<file path="src/rtl/tdm_pkg.sv">
// Shared widths and width helpers for the TDM splitter.
package tdm_pkg;

    localparam int unsigned DEF_NCH        = 4;
    localparam int unsigned DEF_DW         = 8;
    localparam int unsigned DEF_CW         = 8;
    localparam int unsigned DEF_SUB_PERIOD = 13;

    // Channel-index width: never below one bit, even for tiny channel counts.
    function automatic int unsigned ciw_of(input int unsigned nch);
        return (nch > 2) ? $clog2(nch) : 1;
    endfunction

    // Sub-counter width for a given modulus.
    function automatic int unsigned sw_of(input int unsigned period);
        return (period > 2) ? $clog2(period) : 1;
    endfunction

endpackage

</file>
<file path="src/rtl/tdm_next_chan.sv">
// Round-robin search for the nearest enabled channel after chan; falls back to chan+1 when none are enabled.
module tdm_next_chan
    import tdm_pkg::*;
#(
    parameter int unsigned NCH = DEF_NCH,
    parameter int unsigned CIW = ciw_of(DEF_NCH)
) (
    input  logic [NCH-1:0] ch_en,
    input  logic [CIW-1:0] chan,
    output logic [CIW-1:0] next_chan
);

    logic [CIW-1:0] cand;
    logic           found;

    always_comb begin
        cand      = '0;
        found     = 1'b0;
        next_chan = (chan == CIW'(NCH - 1)) ? '0 : chan + CIW'(1);
        // i == NCH revisits chan itself, so a lone enabled channel keeps the bus.
        for (int unsigned i = 1; i <= NCH; i++) begin
            cand = CIW'((32'(chan) + i) % NCH);
            if (!found && ch_en[cand]) begin
                found     = 1'b1;
                next_chan = cand;
            end
        end
    end

endmodule

</file>
<file path="src/rtl/tdm_splitter.sv">
// TDM splitter: walks NCH channel slots of programmable length and forwards the active channel's data.
// Build option: define TDM_SKIP_DISABLED_EN to skip disabled channels when advancing.
module tdm_splitter
    import tdm_pkg::*;
#(
    parameter int unsigned NCH        = DEF_NCH,
    parameter int unsigned DW         = DEF_DW,
    parameter int unsigned CW         = DEF_CW,
    parameter int unsigned SUB_PERIOD = DEF_SUB_PERIOD,
    localparam int unsigned CIW       = ciw_of(NCH),
    localparam int unsigned SW        = sw_of(SUB_PERIOD)
) (
    input  logic              sysclk,
    input  logic              rst,
    input  logic              run,
    input  logic [NCH-1:0]    ch_en,
    input  logic [NCH*CW-1:0] slot_len,
    input  logic [NCH*DW-1:0] din,
    output logic [DW-1:0]     dout,
    output logic              dout_valid,
    output logic [CIW-1:0]    chan,
    output logic [CW-1:0]     count,
    output logic [SW-1:0]     sub_count,
    output logic              slot_start,
    output logic              frame_start
);

    logic [CW-1:0]  cur_len;
    logic [DW-1:0]  cur_din;
    logic           cur_en;
    logic [NCH-1:0] search_mask;
    logic [CIW-1:0] next_chan;

    logic [CIW-1:0] chan_d;
    logic [CW-1:0]  count_d;
    logic [SW-1:0]  sub_count_d;
    logic [DW-1:0]  dout_d;
    logic           dout_valid_d;
    logic           slot_start_d;
    logic           frame_start_d;

    // An all-ones mask makes the search degenerate to plain chan+1 mod NCH.
`ifdef TDM_SKIP_DISABLED_EN
    assign search_mask = ch_en;
`else
    assign search_mask = '1;
`endif

    tdm_next_chan #(
        .NCH (NCH),
        .CIW (CIW)
    ) u_next_chan (
        .ch_en     (search_mask),
        .chan      (chan),
        .next_chan (next_chan)
    );

    // Select the current channel's slot length and data.
    always_comb begin
        cur_len = '0;
        cur_din = '0;
        for (int unsigned k = 0; k < NCH; k++) begin
            if (chan == CIW'(k)) begin
                cur_len = slot_len[k*CW +: CW];
                cur_din = din[k*DW +: DW];
            end
        end
        cur_en = ch_en[chan];
    end

    always_comb begin
        chan_d        = chan;
        count_d       = count;
        sub_count_d   = sub_count;
        dout_d        = '0;
        dout_valid_d  = 1'b0;
        slot_start_d  = 1'b0;
        frame_start_d = 1'b0;
        if (run) begin
            sub_count_d = (sub_count == SW'(SUB_PERIOD - 1)) ? '0 : sub_count + SW'(1);
            // >= lets a shortened slot length end the slot immediately.
            if (count >= cur_len) begin
                count_d       = '0;
                chan_d        = next_chan;
                slot_start_d  = 1'b1;
                frame_start_d = (next_chan <= chan);
            end else begin
                count_d = count + CW'(1);
            end
            if (cur_en) begin
                dout_d       = cur_din;
                dout_valid_d = 1'b1;
            end
        end
    end

    always_ff @(posedge sysclk) begin
        if (rst) begin
            chan        <= '0;
            count       <= '0;
            sub_count   <= '0;
            dout        <= '0;
            dout_valid  <= 1'b0;
            slot_start  <= 1'b0;
            frame_start <= 1'b0;
        end else begin
            chan        <= chan_d;
            count       <= count_d;
            sub_count   <= sub_count_d;
            dout        <= dout_d;
            dout_valid  <= dout_valid_d;
            slot_start  <= slot_start_d;
            frame_start <= frame_start_d;
        end
    end

endmodule

</file>
<file path="config.mk">
export PLATFORM = asap7
export DESIGN_NAME = tdm_splitter
export DESIGN_NICKNAME = d
export VERILOG_FILES = /design/src/rtl/tdm_pkg.sv /design/src/rtl/tdm_next_chan.sv /design/src/rtl/tdm_splitter.sv
export SDC_FILE = /design/constraint.sdc
export NUM_CORES = 1
export LEC_CHECK = 0
export ABC_AREA = 0
export BUFFER_PORTS_ARGS = -buffer_cell BUFx2_ASAP7_75t_R
export CORE_MARGIN = 1
export CORE_UTILIZATION = 40
export CORNER = TC
export DETAILED_ROUTE_END_ITERATION = 6
export GPL_ROUTABILITY_DRIVEN = 1
export PLACE_DENSITY = 0.69
export SETUP_SLACK_MARGIN = 5.0
export SLEW_MARGIN = 20
export SYNTH_ARGS = -nofsm -noshare
export SYNTH_HDL_FRONTEND = slang
export SYNTH_SLANG_ARGS = --single-unit
</file>
<file path="constraint.sdc">
# times in ps, capacitances in fF
create_clock -name sysclk -period 365 [get_ports sysclk]
set_input_delay 36.5 -clock sysclk [delete_from_list [all_inputs] [get_ports sysclk]]
set_output_delay 36.5 -clock sysclk [all_outputs]
set_load 1 [all_outputs]
</file>
==> results.txt, run 1 <==
* DPL Wire Length: 545.7 µm
- Power density cells: approximately 5700 mW/mm²
- The worst setup path is launched from a register.
* Synth top area share: 26.30%
* Post-synthesis cell count: 250
- TritonCTS built the clock tree.
- Fin crit period: 345.3 ps
- Total number of placement rows: 30
* Nets@finish: 416
* Die area: between 100 and 150 µm²
- Buffers added to address setup during post-CTS repair amount to 0.
- Most frequent cells in the layout: BUFx2 (99), INVx1 (37), AO21x1 (28)
- Non-filler instance count after layout: 404
- Inserted Clock Buffers: 3
* Asr flop ratio synth: 0%
- Endpoints failing hold: 0
- Across the VDD grid, the largest voltage drop is 1.683 mV.
- Synthesis inferred 25 register bits.
- Static Leakage: 33.35 nW
- Summed over all instances, the cell type with the most area after synthesis is DFFHQNx1.
- End point of the most critical hold path: sub_count[2]
* Number of different library cells in the post-synthesis netlist: 31
- Yosys Warn Count: 1
- Using the TritonRoute via totals, the vias-per-cell ratio works out to 6.131.
- Synth top area cells: DFFHQNx1 (26%), OA211x2 (11%), AO21x1 (8.8%)
- The worst register-to-register path ends at chan[0].
- Slew at the pin closest to its max-slew limit: 86.26 ps
- Number of max-cap violations: 0
- In this run the vertical extent of the chip is 10.32 µm.
- Die W: 10.32 µm
- On the final layout, the worst clock skew is 7.099 ps.
- After detailed routing, the average wire length per cell comes to 1.611 µm.
* Area added between synthesis and finish: 31.51%
- Count of vias placed by the detailed router: between 2000 and 2500
- Clock tree synthesis found a total of 25 sinks.
* Placed cells: 399
- Fill cell instance count of the final layout: between 300 and 400
- For this run the aggregate overflow at the end of global routing stands at 0.
- After routing, the total negative slack on setup checks comes to 0 ps.
* CP Class: register to register
* Most frequent standard cell in the layout excluding fill and tap cells: BUFx2
* Clock-pin transition on the worst setup and hold timing paths: 48 ps
- Fraction of layout instances using a drive strength above 1: 55.52%
- STA classifies the critical path endpoint as a register.
- Origin of the worst min-delay path: rst
- Maximum number of pins on one net before global-route repair: 21
- Final setup fails: 0
- Of all nets on the critical path, the largest fanout is 12.
- The max-slew violation count was 0.
* PnR worst setup slack: between 15 and 20 ps
- Final weighted congestion in routability-driven placement: 0.5210
* Diode insertion count for antenna repair: 0
- Floorplan core area: around 67 µm²
- The tree is rooted in a BUFx2.
* Register-to-register path setup slack: 20 ps
- Average size of a mapped cell: 0.1109 µm²
- Summing internal, switching and leakage power gives 0.2073 mW.
- Counting every net in the synthesized netlist gives 321.
- Static timing analysis puts the maximum clock frequency at 2.896 GHz.
- The via count of the first global-routing pass was 2462.
- The synthesized netlist occupies a cell area of approximately 28 µm².
* Data required time of the critical path: 405 ps
- WHS Path Cells: 3
* GRT Resource Usage Total: 7.599%
- For this block, the routed nets add up to 651 µm of wire.
- Unrepaired setup endpoints after global routing: false
- After detailed routing, the number of remaining DRC violations is 0.
- Clock latency on the worst-skew pair, taken at its later pin, is about 52 ps.
- Registers take roughly 7.3 µm².
- In this run, the number of DRC markers left after iteration 0 of detailed routing was 21.
- The worst register-to-register path begins at chan[1].
- The tightest min-delay check is of the input pin to register type.
- Max Buffers Root-to-Sink: 2
- Multi-input logic area: 17.48 µm²
* Minimum setup slack after placement: 24.23 ps
- Initial standard-cell utilization of the core: 41.42%
- For the worst setup path, the data arrival time is 385 ps.
* Tcrit/Tclk final: 94.60%
* Global-route wire length before repair: 1088 µm
- Most used DFF post-synth: DFFHQNx1
- Utilization after layout: 54.47%
- Drt pass-1 iters: 3
* Number of port buffers: 95
- Outcome: finished clean
- The share of the Yosys chip area taken by registers is roughly a quarter.
* Number of levels in the clock H-tree: 1
- During I/O placement, the number of pins put on the boundary was 96.
- Max-Slew Margin vs Limit: 73.05%
* Remaining number of nets flagged by the antenna check after routing: 0
- Counting cells, the worst reg-to-reg path comes to 8.
[cell usage after synthesis, types with 2 or more instances]
cell      instances
DFFHQNx1         25
XNOR2x2           2
AO211x2           3
OA211x2          25
OAI21x1           6
AO21x1           28
INVx1            38
OR3x1            14
OA21x2            4
AND2x2           27
NAND2x1          15
NOR2x1            8
BUFx2            12
OR2x2            14
AND4x1            7
AOI221x1          2
AND3x1            6
[per-stage QoR]
stage | hold slack [ps] | area [µm²]
finish | 15.07 | 36.45
global route | 13.85 | 36.45
CTS | 14.82 | 36.44
detailed placement | 63.66 | 35.94
global placement | 63.57 | 35.94
floorplan | 33.91 | 27.72
[metal layers]
metal	vias up	global-route usage (%)	routed length (µm)
M1	1034	-	-
M2	1258	16.60	255
M3	143	14.83	296
M4	42	3.443	70
M5	0	1.986	29
M6	0	0	0
M7	-	0	0
[worst max path at each step]
stage / to / start
6_report: chan[0] / chan[1]
5_1_grt: chan[0] / chan[1]
4_1_cts: chan[0] / chan[1]
3_5_place_dp: count[0] / chan[0]
3_3_place_gp: count[0] / chan[0]
2_1_floorplan: count[0] / chan[0]
[layout make-up]
type / count / share of cell area [%]
repair buffers: 104 / 21.28
well taps: 60 / 4.800
inverters: 39 / 4.760
multi-input cells: 172 / 47.96
flip-flops and latches: 25 / 20.04
clock buffers: 4 / 1.160
[report_power, final]
group,switching [mW],internal (mW)
sequential,0.00318,0.0860
combinational,0.0294,0.0428
clock,0.0258,0.0200
[worst max-delay path, cell delays in order, from the launching register on]
cell	delay [ps]
DFFHQNx1	71
BUFx3	35
OA211x2	49
OAI21x1	18
AND5x1	48
AND3x1	27
OA31x2	36
OA211x2	30
AO21x2	16
[logic make-up after synthesis]
group / count (synthesis) / share of synthesized area [%]
compound gates: 73 / 29.98
xor+xnor: 3 / 1.736
buf+inv: 53 / 10.63
flops: 25 / 26.30
simple gates: 96 / 31.35
[flip-flops by register name, summed over array words and instances, names as in the netlist]
signal,cells
count,8
sub_count,4
chan,2
slot_start,1
frame_start,1
dout_valid,1
dout,8
[repair_timing]
| action | in CTS | in global routing |
|---|---|---|
| hold endpoints to repair | 1 | 0 |
| hold buffers | 1 | 0 |
| gates resized for setup | 0 | 1 |
| setup endpoints to repair | 0 | 1 |
No activity file was read; power rests on OpenSTA's default activity.
==> run 2, diff against run 1 <==
- clock period: 365 -> 390 ps (I/O delays scaled with it)
==> results.txt, run 2 (synthesis results as in run 1) <==
- Outcome: finished clean (unchanged)
- Fin crit period: 361.3 ps (was 345.3 ps)
- Biggest registers after layout: count (8), dout (8), sub_count (4) (unchanged).
* Fraction of layout instances using a drive strength above 1: 54.97% (was 55.52%)
- F_max: 2.768 GHz (was 2.896 GHz)
* Max Buffers Root-to-Sink: 2 (unchanged)
- The max-slew violation count was 0 (unchanged).
- Most frequent cells in the layout: BUFx2 (98), INVx1 (38), AO21x1 (28) (was BUFx2 (99), INVx1 (37), AO21x1 (28))
- The half-perimeter wire length after detailed placement was 532.3 µm (was 545.7 µm).
- Number of sinks handled by clock tree synthesis: 25 (unchanged)
- The most frequent standard cell in the layout excluding fill and tap cells was BUFx2 (unchanged).
- The capturing element type of the critical path is a register (unchanged).
* Non-filler instance count after layout: 402 (was 404)
- Worst skew pair latency: 51 ps (was 52 ps)
- Resized cells post-CTS: 0 (unchanged)
- The worst voltage drop across the vdd grid is 2.131 mV (was 1.683 mV).
* Via count of the first global-routing pass: 2317 (was 2462)
* Root Driver: BUFx2 (unchanged)
* Clock tree from TritonCTS: built (unchanged)
- The critical path arrival was 406 ps (was 385 ps).
* Number of levels in the clock H-tree: 1 (unchanged)
* Number of port buffers: 95 (unchanged)
- The number of remaining DRC errors is 0 (unchanged).
- Iter 0 DRT Violations: 85 (was 21)
- The number of nets still failing antenna checks after routing came to 0 (unchanged).
* Post-Route WL: 645 µm (was 651 µm)
- Diode insertion count for antenna repair: 0 (unchanged)
- The total core area is 66.92 µm² (unchanged).
- Maximum number of pins on one net before global-route repair: 33 (was 21)
- CP Class: register to register (unchanged)
- Die W: 10.32 µm (unchanged)
- The number of buffers inserted by hold repair at cts came to 0 (was 1).
- The number of iterations in the first detailed-routing pass was 3 (unchanged).
- Unrepaired setup endpoints after global routing: false (unchanged).
* Endpoints failing hold: 0 (unchanged)
- The transition at the pin with the smallest max-transition slack was 87.17 ps (was 86.26 ps).
- The element type at the critical path start was a register (unchanged).
* Per-cell routed wire length: 1.604 µm (was 1.611 µm)
- Static Leakage: 33.04 nW (was 33.35 nW)
- The via count normalized by instance count is 6.087 (was 6.131).
- Clock tree skew after final layout: 5.493 ps (was 7.099 ps)
- The number of buffers created by CTS was 3 (unchanged).
* Max-Slew Margin vs Limit: 72.76% (was 73.05%)
* Total number of placement rows: 30 (unchanged)
* Final setup fails: 0 (unchanged)
- The overall fraction of global-route tracks in use came to 7.284% (was 7.599%).
- Number of max-cap violations: 0 (unchanged)
- Power density cells: 5313 mW/mm² (was 5686 mW/mm²)
- The final-stage net count was 414 (was 416).
- The layout overhead on the synthesized area is 30.88% (was 31.51%).
- The total via count in the routed design was 2447 (was 2477).
- The post-placement cell count came to 398 (was 399).
- Remaining Overflow, GRT: 0 (unchanged)
- The count of boundary I/O pins came to 96 (unchanged).
- Die area: 106.6 µm² (unchanged)
* Initial standard-cell utilization of the core: 41.42% (unchanged)
* Overall die height: 10.32 µm (unchanged)
- Tcrit/Tclk final: 92.65% (was 94.60%)
- Buffer count from post-CTS setup fixing: 0 (unchanged)
- The path class of the lowest-slack min-delay path is input pin to register (unchanged).
* Final weighted congestion in routability-driven placement: 0.5335 (was 0.5210)
- Data required time of the critical path: 435 ps (was 405 ps)
- Maximum net fanout on the critical path: 9 (was 12)
* Global-route wire length before repair: 1047 µm (was 1088 µm)
* Fill cell instance count of the final layout: 410 (was 399)
- The clock-pin slew on the worst setup and hold paths came to 45 ps (was 48 ps).
- The total negative setup slack is 0 ps (unchanged).
run 2: final timing paths:
check	end	slack, ps	cells past startpoint	from
max reg2reg	chan[0]	29	8	chan[1]
min reg2reg	count[5]	71	2	count[5]
min	slot_start	5	2	rst
max	chan[0]	29	8	chan[1]
run 2: per-stage QoR:
step	total power [mW]	hold WS, ps	worst slack (ps)	util [%]	cell area (µm²)
2_1_floorplan	0.1333	36.41	59.08	-	27.72
5_1_grt	0.1986	4.277	16.19	54.20	36.28
3_3_place_gp	0.1540	65.37	40.48	53.57	35.85
3_5_place_dp	0.1545	65.80	36.05	53.57	35.85
6_report	0.1927	4.761	28.66	54.20	36.28
4_1_cts	0.1941	4.129	29.93	54.20	36.28
run 2: final cells by class:
type	instances	area [µm²]	area share [%]
Multi-Input combinational cell	172	17.48	48.19
Timing Repair Buffer	102	7.596	20.94
Sequential cell	25	7.305	20.14
Tap cell	60	1.750	4.823
Inverter	39	1.720	4.743
Clock buffer	4	0.4228	1.166
run 2: power by group:
part	internal (mW)	total [mW]	switching [mW]
sequential	0.0805	0.0839	0.00344
combinational	0.0399	0.0667	0.0268
clock	0.0187	0.0421	0.0233
run 2: routing by layer:
metal  vias to the layer above  wire [µm]  global-route usage (%)
M3                         157        287                   13.63
M2                        1222        258                   16.34
M7                           -          0                       0
M4                          38         67                   3.219
M5                           0         32                   2.298
M6                           0          0                       0
M1                        1030          -                       -
run 2: worst max-delay path, cell delays in order (launching register included):
cell,delay [ps]
DFFHQNx1,81
INVx1,39
OA211x2,58
OAI21x1,20
AND5x1,49
AND3x1,27
OA31x2,36
OA211x2,29
AO21x2,16
==> run 3, diff against run 2 <==
- CORE_UTILIZATION: 40 -> 45
- PLACE_DENSITY: 0.69 -> 0.76
==> results.txt, run 3 (synthesis results as in run 1) <==
* Maximum number of pins on one net before global-route repair: 21 (was 33)
- The overall fraction of global-route tracks in use is 8.118% (was 7.284%).
* Sequential fraction of design power: 39.9% (was 43.5%)
* Floorplan core area: 58.79 µm² (was 66.92 µm²)
- Vias per inst: 6.161 (was 6.087)
* Total number of placement rows: 28 (was 30)
- Number of max-cap violations: 0 (unchanged)
* Final setup fails: 0 (unchanged)
- Max-Slew Margin vs Limit: 72.03% (was 72.76%)
- The critical path arrival was 404 ps (was 406 ps).
- Clock tree from TritonCTS: built (unchanged)
- The number of buffer and inverter instances along the worst setup path was 1 (unchanged).
- The largest delay contributor family on the critical path is compound AO/OA/AOI/OAI gates (unchanged).
- The half-perimeter wire length after detailed placement was 522.5 µm (was 532.3 µm).
- Combinational cell fraction of total power: 32.0% (was 34.6%)
- Maximum net fanout on the critical path: 15 (was 9)
- Most frequent cells in the layout: BUFx2 (98), INVx1 (38), AO21x1 (28) (unchanged)
* Largest voltage drop on the vdd net: 1.999 mV (was 2.131 mV)
- The via count of the first global-routing pass is 2397 (was 2317).
- The cell-internal power came to 0.1529 mW (was 0.1391 mW).
- Worst setup EP type: register (unchanged)
* Initial standard-cell utilization of the core: 47.15% (was 41.42%)
- F_max: 2.793 GHz (was 2.768 GHz)
* Nets@finish: 413 (was 414)
- The routability congestion estimate was 0.5300 (was 0.5335).
- The number of buffers added for setup after CTS was 0 (unchanged).
- Most frequent standard cell in the layout excluding fill and tap cells: BUFx2 (unchanged)
* DP Area: 35.71 µm² (was 35.85 µm²)
- The share of power burned in the clock network came to 28.0% (was 21.8%).
- Final Slew Violations: 0 (unchanged)
- The path class of the lowest-slack min-delay path is input pin to register (unchanged).
- Die area: 96.98 µm² (was 106.6 µm²)
* Iter 0 DRT Violations: 13 (was 85)
* Worst skew pair latency: 52 ps (was 51 ps)
- The peak per-stage delay on the critical path was 87 ps (was 81 ps).
- The power per cell area is 5723 mW/mm² (was 5313 mW/mm²).
- Tcrit/Tclk final: 91.80% (was 92.65%)
- Count of vias placed by the detailed router: 2446 (was 2447)
- Inserted Clock Buffers: 3 (unchanged)
* Unrepaired setup endpoints after global routing: false (unchanged)
- Fin crit period: 358.0 ps (was 361.3 ps)
- The global-route congestion overflow total came to 0 (unchanged).
* Max Buffers Root-to-Sink: 2 (unchanged)
- Drt pass-1 iters: 3 (unchanged)
- Global-route wire length before repair: 1058 µm (was 1047 µm)
* Overall die height: 9.848 µm (was 10.32 µm)
- The diode insertion count for antenna repair was 0 (unchanged).
- Post-Route WL: 635 µm (was 645 µm)
- DRC: 0 (unchanged)
* Area added between synthesis and finish: 31.19% (was 30.88%)
- Cts hold-fix bufs: 0 (unchanged)
- Worst path cell trace: BUFx6f, NAND2x1, OA211x2, OAI21x1, AND5x1, AND3x1, OA31x2, OA211x2, AO21x2 (was INVx1, OA211x2, OAI21x1, AND5x1, AND3x1, OA31x2, OA211x2, AO21x2).
- The wire length per cell was 1.599 µm (was 1.604 µm).
* Layout Cell Area excl Fill: 36.36 µm² (was 36.28 µm²)
- The power spent charging and discharging nets is 0.05519 mW (was 0.05362 mW).
- Most used cell, CP: OA211x2 (unchanged)
- The startpoint-to-endpoint class of the critical path is register to register (unchanged).
- The H-tree level count is 1 (unchanged).
- Biggest registers after layout: count (8), dout (8), sub_count (4) (unchanged).
- TNS Setup: 0 ps (unchanged)
- Endpoints failing hold: 0 (unchanged)
- The transition at the pin with the smallest max-transition slack is 89.51 ps (was 87.17 ps).
- Fraction of layout instances using a drive strength above 1: 54.84% (was 54.97%)
- Remaining number of nets flagged by the antenna check after routing: 0 (unchanged)
- The overall die width came to 9.848 µm (was 10.32 µm).
- Startpoint type of the worst setup path: register (unchanged)
- Outcome: finished clean (unchanged).
- The count of boundary I/O pins was 96 (unchanged).
- Clock-pin transition on the worst setup and hold timing paths: 47 ps (was 45 ps)
- Share of total power consumed by net switching: 26.52% (was 27.82%)
- Data required time of the critical path: 436 ps (was 435 ps)
- The clock sink count was 25 (unchanged).
* Resized cells post-CTS: 0 (unchanged)
* Total power: 0.2081 mW (was 0.1927 mW)
* Number of port buffers: 95 (unchanged)
- Clock tree skew after final layout: 5.185 ps (was 5.493 ps)
* Critical Path Slowest Stage Cell: DFFHQNx2 (was DFFHQNx1)
- Root Driver: BUFx2 (unchanged)
- The leakage dissipation is 33.62 nW (was 33.04 nW).
-- run 3: final cells by class --
cell class	instances	area, µm²
multi-input cells	172	17.48
inverters	39	1.720
well taps	56	1.633
repair buffers	101	7.567
flip-flops and latches	25	7.305
clock buffers	4	0.6561
fillers	344	22.42
-- run 3: worst paths after layout --
kind / to / cells after the start / slack [ps] / start
max: chan[0] / 9 / 32 / chan[0]
min: slot_start / 2 / 3 / rst
max reg2reg: chan[0] / 9 / 32 / chan[0]
min reg2reg: count[5] / 2 / 71 / count[5]
-- run 3: power by group through the flow --
stage	logic, mW	registers [mW]	clock network, mW
floorplan	0.0471	0.0862	0
global placement	0.0662	0.0867	0
detailed placement	0.0668	0.0866	0
CTS	0.0670	0.0831	0.0581
global route	0.0698	0.0834	0.0603
finish	0.0666	0.0831	0.0584
-- run 3: routing by layer --
layer  wire length (µm)  track usage [%]  vias to the layer above  part of all wire, %
M7                    0                0                        -                    0
M6                    0                0                        0                    0
M5                   39            2.862                        0                  6.1
M4                   69            3.745                       45                   11
M3                  294            15.87                      142                   46
M2                  231            17.06                     1231                   36
M1                    -                -                     1028                    -
-- run 3: metrics by stage --
stage | setup slack, ps | hold WS, ps | util (%) | instances
CTS | 33.44 | 2.801 | 61.86 | 397
finish | 31.97 | 2.566 | 61.86 | 397
detailed placement | 39.68 | 65.17 | 60.74 | 393
floorplan | 59.08 | 36.41 | - | 250
global route | 24.69 | 1.697 | 61.86 | 397
global placement | 43.79 | 64.93 | 60.74 | 393
